<file path="src/rtl/cache_pkg.sv">
// Shared types and line geometry for the data-cache miss controller.
package cache_pkg;

    typedef enum logic [1:0] {IDLE, WB, REFILL, UPDATE} miss_state_t;

    localparam int WORDS_PER_LINE_DEF = 4;
    localparam int LINE_BYTES         = 4 * WORDS_PER_LINE_DEF;

    // Line-aligned base of a byte address; line_bytes must be a power of 2.
    function automatic logic [31:0] line_base(input logic [31:0] addr, input int line_bytes);
        return addr & ~(32'(line_bytes) - 32'd1);
    endfunction

endpackage

</file>
<file path="src/rtl/dcache_miss_ctrl.sv">
// Data-cache miss controller: dirty-victim writeback, then line refill over a
// req/ack memory port, then a single-cycle line install pulse to the cache.
module dcache_miss_ctrl
    import cache_pkg::*;
#(
    parameter int WORDS_PER_LINE = WORDS_PER_LINE_DEF,
    parameter int CNT_W          = 16
) (
    input  logic                           CLK,
    input  logic                           RST,
    input  logic                           miss,
    input  logic [31:0]                    miss_addr,
    input  logic                           victim_dirty,
    input  logic [31:0]                    victim_addr,
    input  logic [WORDS_PER_LINE-1:0][31:0] victim_words,
    input  logic                           mem_ack,
    input  logic [31:0]                    mem_rdata,
    output logic                           mem_req,
    output logic                           mem_we,
    output logic [31:0]                    mem_addr,
    output logic [31:0]                    mem_wdata,
    output logic                           update,
    output logic [WORDS_PER_LINE-1:0][31:0] line_words,
    output logic [31:0]                    line_addr,
    output logic                           stall,
    output logic [CNT_W-1:0]               miss_cnt,
    output logic [CNT_W-1:0]               wb_cnt
);

    localparam int BEAT_W = $clog2(WORDS_PER_LINE);
    localparam int LINE_B = 4 * WORDS_PER_LINE;

    typedef logic [WORDS_PER_LINE-1:0][31:0] line_t;

    miss_state_t       state_q, state_d;
    logic [BEAT_W-1:0] beat_q, beat_d;
    logic [31:0]       miss_base_q, miss_base_d;
    logic [31:0]       victim_base_q, victim_base_d;
    logic [31:0]       line_addr_q, line_addr_d;
    line_t             victim_buf_q, victim_buf_d;
    line_t             line_buf_q, line_buf_d;
    line_t             line_words_q, line_words_d;
    logic [CNT_W-1:0]  miss_cnt_q, miss_cnt_d;
    logic [CNT_W-1:0]  wb_cnt_q, wb_cnt_d;

    logic        last_beat;
    logic [31:0] beat_off;

    assign last_beat = (beat_q == BEAT_W'(WORDS_PER_LINE - 1));
    assign beat_off  = {{(30 - BEAT_W){1'b0}}, beat_q, 2'b00};

    always_comb begin
        // NOTE: every _d gets its hold value first so no path through the case infers a latch.
        state_d       = state_q;
        beat_d        = beat_q;
        miss_base_d   = miss_base_q;
        victim_base_d = victim_base_q;
        line_addr_d   = line_addr_q;
        victim_buf_d  = victim_buf_q;
        line_buf_d    = line_buf_q;
        line_words_d  = line_words_q;
        miss_cnt_d    = miss_cnt_q;
        wb_cnt_d      = wb_cnt_q;

        case (state_q)
            IDLE: begin
                if (miss) begin
                    miss_base_d   = line_base(miss_addr, LINE_B);
                    victim_base_d = line_base(victim_addr, LINE_B);
                    victim_buf_d  = victim_words;
                    beat_d        = '0;
                    state_d       = victim_dirty ? WB : REFILL;
                end
            end
            WB: begin
                if (mem_ack) begin
                    if (last_beat) begin
                        beat_d   = '0;
                        wb_cnt_d = (wb_cnt_q == '1) ? wb_cnt_q : wb_cnt_q + CNT_W'(1);
                        state_d  = REFILL;
                    end else begin
                        beat_d = beat_q + BEAT_W'(1);
                    end
                end
            end
            REFILL: begin
                if (mem_ack) begin
                    line_buf_d[beat_q] = mem_rdata;
                    beat_d             = beat_q + BEAT_W'(1);
                    // Publish the whole line at once so line_words never shows a partial fill.
                    if (last_beat) begin
                        line_words_d = line_buf_d;
                        line_addr_d  = miss_base_q;
                        state_d      = UPDATE;
                    end
                end
            end
            UPDATE: begin
                miss_cnt_d = (miss_cnt_q == '1) ? miss_cnt_q : miss_cnt_q + CNT_W'(1);
                state_d    = IDLE;
            end
            default: state_d = IDLE;
        endcase
    end

    // NOTE: the line buffers are plain flops and are reset so line_words reads 0 out of reset.
    always_ff @(posedge CLK or posedge RST) begin
        if (RST) begin
            state_q       <= IDLE;
            beat_q        <= '0;
            miss_base_q   <= '0;
            victim_base_q <= '0;
            line_addr_q   <= '0;
            victim_buf_q  <= '0;
            line_buf_q    <= '0;
            line_words_q  <= '0;
            miss_cnt_q    <= '0;
            wb_cnt_q      <= '0;
        end else begin
            // NOTE: non-blocking so every flop samples the pre-edge value of its neighbours.
            state_q       <= state_d;
            beat_q        <= beat_d;
            miss_base_q   <= miss_base_d;
            victim_base_q <= victim_base_d;
            line_addr_q   <= line_addr_d;
            victim_buf_q  <= victim_buf_d;
            line_buf_q    <= line_buf_d;
            line_words_q  <= line_words_d;
            miss_cnt_q    <= miss_cnt_d;
            wb_cnt_q      <= wb_cnt_d;
        end
    end

    // Beat outputs are decoded from registered state only, so they hold until ack.
    always_comb begin
        mem_addr  = '0;
        mem_wdata = '0;
        case (state_q)
            WB: begin
                mem_addr  = victim_base_q + beat_off;
                mem_wdata = victim_buf_q[beat_q];
            end
            REFILL:  mem_addr = miss_base_q + beat_off;
            default: ;
        endcase
    end

    assign mem_req    = (state_q == WB) || (state_q == REFILL);
    assign mem_we     = (state_q == WB);
    assign update     = (state_q == UPDATE);
    assign line_addr  = line_addr_q;
    assign line_words = line_words_q;
    assign stall      = miss | (state_q != IDLE);
    assign miss_cnt   = miss_cnt_q;
    assign wb_cnt     = wb_cnt_q;

endmodule
</file>
<file path="config.mk">
export PLATFORM = ihp-sg13g2
export DESIGN_NAME = dcache_miss_ctrl
export DESIGN_NICKNAME = d
export VERILOG_FILES = /design/src/rtl/cache_pkg.sv /design/src/rtl/dcache_miss_ctrl.sv
export SDC_FILE = /design/constraint.sdc
export NUM_CORES = 1
export LEC_CHECK = 0
export BUFFER_PORTS_ARGS = -buffer_cell sg13g2_buf_4
export CORE_ASPECT_RATIO = 0.8
export CORE_MARGIN = 30
export CORE_UTILIZATION = 53
export DETAILED_ROUTE_END_ITERATION = 10
export GPL_TIMING_DRIVEN = 1
export PLACE_DENSITY_LB_ADDON = 0.08
export SLEW_MARGIN = 10
export SYNTH_ARGS = -nofsm -noshare
export SYNTH_HDL_FRONTEND = slang
export SYNTH_SLANG_ARGS = --single-unit
</file>
<file path="constraint.sdc">
create_clock -name CLK -period 13 [get_ports CLK]
set_clock_uncertainty 0.1 [all_clocks]
set_input_delay 1.3 -clock CLK [delete_from_list [all_inputs] [get_ports CLK]]
set_output_delay 1.3 -clock CLK [all_outputs]
set_load 0.01 [all_outputs]
</file>
==> impl_metrics.csv <==
group,metric,value,unit
status,status,"complete, but fails checks",
status,violations,"max-fanout violations",
cells_and_area,syn_to_final_growth,30.5,%
floorplanning,die_w,350,um
yosys,netlist_area,0.0355,sq mm
setup_path,path_cells,"nor2b_1 -> buf_1 -> buf_1 -> buf_1 -> buf_1 -> buf_1 -> a22oi_1 -> inv_1 -> buf_4",
clocking,cts.htree.levels,4,
grt,grt.overflow.total,0,
pwr,p_total,5.52,mW
timing,slew_headroom,83.4,%
placement,port_buffers,474,
cells_and_area,layout.nets,2135,
run,max_cap_violations,0,
cells_and_area,finalNonFillerCells,1909,
floorplanning,start_util,53.4,%
clocking,cts_setup_buffers,0,
setup_path,crit_family,"buffers and inverters",
grt,first_global_vias,13500,
floorplanning,rows,61,
timing,fin_tns_setup,0,ps
setup_path,worstSetupStartpointType,"flop",
placement,dp_hpwl,62600,um
floorplanning,die_y,292,um
cells_and_area,fillCellCount,2701,
timing,setup_violations,0,
clocking,cts_tree,"built",
setup_path,endpoint_kind,"primary output",
timing,hold_violations,0,
detailed_routing,ant_nets,0,
setup_path,slowest_stage,"dfrbpq_1",
detailed_routing,routed_via_density,6.19,
floorplanning,ios,489,
detailed_routing,drt-total-wl,77300,um
placement,dp_cells,1828,
setup_path,required,11600,ps
detailed_routing,first_iter_violations,454,
timing,fmax,0.281,GHz
yosys,avgSynthCellArea,28.0,sq um
pwr,power_leakage,1720,nW
timing,max_slew.worst_pin.slew,416,ps
clocking,cts-root-buf,"buf_16",
grt,antenna_found_initial,0,
yosys,synth_flop_cell,"dfrbpq_1",
setup_path,cpPeakStageDelay,250,ps
clocking,hold_buffers,0,
placement,gp_congestion,0.610,
detailed_routing,drc_errors,0,
timing,finalMaxSlewViolations,0,
timing,fin_crit,3560,ps
cells_and_area,mostFrequentLayoutCell,"buf_4",
clocking,cts_made_buffers,76,
floorplanning,die_area,0.102,sq mm
clocking,cts.sinks,472,
hold_path,hold_path_class,"flop to flop",
yosys,ys_types,33,
setup_path,cp.arrival,2160,ps
floorplanning,core_area,0.0666,sq mm
timing,timing.final.crit_share,27.4,%
grt,grt_usage,9.65,%
clocking,path_clk_slew,20,ps
floorplanning,tap_cells,0,
cells_and_area,drive_above_1_share,29.4,%
setup_path,path_buf_inv,7,
grt,grt_pass1_wl,110000,um
pwr,power_density,119,mW/mm^2
timing,rsz0062_at_grt,"false",
clocking,clock_path_buffers,3,
timing,drv_fanout,1,
detailed_routing,wl_per_cell,40.5,um
clocking,clkLatencyLatePin,310,ps
clocking,cts_resized,0,
pwr,peakVddDrop,3.55,mV
setup_path,crit_fanout,8,
yosys,ys_ff_latch,472,
yosys,ys_seq_area_share,65.0,%
detailed_routing,dr.pass1.iters,4,
setup_path,cpMostUsedCell,"buf_1",
timing,holdWs,195,ps
grt,grt_max_degree,17,
detailed_routing,vias,11800,
cells_and_area,diodes,0,
yosys,yosysWarningCount,1,
yosys,synth_cells,1268,
setup_path,crit_type,"flop to primary output",
cells_and_area,layout_common_cells,"474 x buf_4, 472 x dfrbpq_1, 441 x mux2_1",
==> cell families after synthesis <==
logic type	after synthesis	share of synthesized area, %
buffers and inverters	131	3.41
XOR/XNOR	15	0.613
AND/OR/NAND/NOR	122	3.39
flip-flops	472	65.0
AO/OA/AOI/OAI	53	1.52
multiplexers	474	26.0
other	1	0.0204
==> power by group <==
group | total (mW) | internal [mW] | switching, mW
logic | 1.23 | 0.769 | 0.458
clock network | 1.34 | 0.904 | 0.431
registers | 2.96 | 2.74 | 0.214
==> final timing paths <==
| check | start | endpoint | slack [ps] | cells past startpoint |
|---|---|---|---|---|
| hold reg to reg | wb_cnt[10] | wb_cnt[10] | 200 | 1 |
| max in group asynchronous | RST | miss_base_q[13] | 10120 | 8 |
| setup / recovery | state_q[0] | mem_addr[31] | 9440 | 9 |
| hold / removal | wb_cnt[10] | wb_cnt[10] | 200 | 1 |
| min in group asynchronous | RST | line_buf_q[27] | 1340 | 3 |
| setup reg to reg | state_q[1] | line_addr[10] | 10400 | 9 |
==> flip-flops by register name, indices dropped and copies added (netlist names) <==
name           count
beat_q             2
state_q            2
line_buf_q        96
miss_base_q       28
victim_base_q     28
line_words       128
line_addr         28
victim_buf_q     128
wb_cnt            16
miss_cnt          16
==> metal layers <==
| metal | vias up | routed length, um | track usage [%] |
|---|---|---|---|
| Metal2 | 5540 | 40800 | 22.7 |
| Metal5 | - | 4 | 0 |
| Metal4 | 2 | 572 | 0 |
| Metal1 | 6206 | - | - |
| Metal3 | 77 | 35900 | 16.5 |
==> synthesized netlist by cell type (2+ instances only) <==
library cell | n | area [sq um]
and2_1 | 44 | 399
a22oi_1 | 29 | 315
nand2b_1 | 2 | 18.1
dfrbpq_1 | 472 | 23100
buf_8 | 10 | 236
o21ai_1 | 11 | 99.8
and3_1 | 5 | 63.5
nand3_1 | 7 | 63.5
mux4_1 | 32 | 1220
nor4_2 | 3 | 65.3
nor3_1 | 4 | 36.3
nor4_1 | 6 | 65.3
mux2_1 | 441 | 8000
nor2b_1 | 3 | 27.2
a21oi_1 | 11 | 99.8
buf_2 | 42 | 381
nand4_1 | 7 | 76.2
xor2_1 | 8 | 116
xnor2_1 | 7 | 102
nor2_1 | 9 | 65.3
inv_1 | 40 | 218
buf_4 | 13 | 189
and4_1 | 10 | 145
buf_1 | 26 | 189
nand2_1 | 18 | 131
==> layout make-up <==
cell class	instances	area, sq um	area share [%]
timing repair buffer	646	8130	17.5
multi-input combinational	664	11200	24.2
tie	6	43.5	0.0939
clock buffer	81	3670	7.92
inverter	40	218	0.469
sequential	472	23100	49.8
==> per-stage QoR <==
step / setup slack (ps) / utilization, % / instance area (sq um)
final: 9440 / 69.6 / 46400
after global routing: 9200 / 69.6 / 46400
after CTS: 9380 / 69.6 / 46400
after detailed placement: 9540 / 64.1 / 42700
after global placement: 9570 / 64.1 / 42700
after floorplan: 3460 / - / 35600
Power figures use the tool's default switching activity.
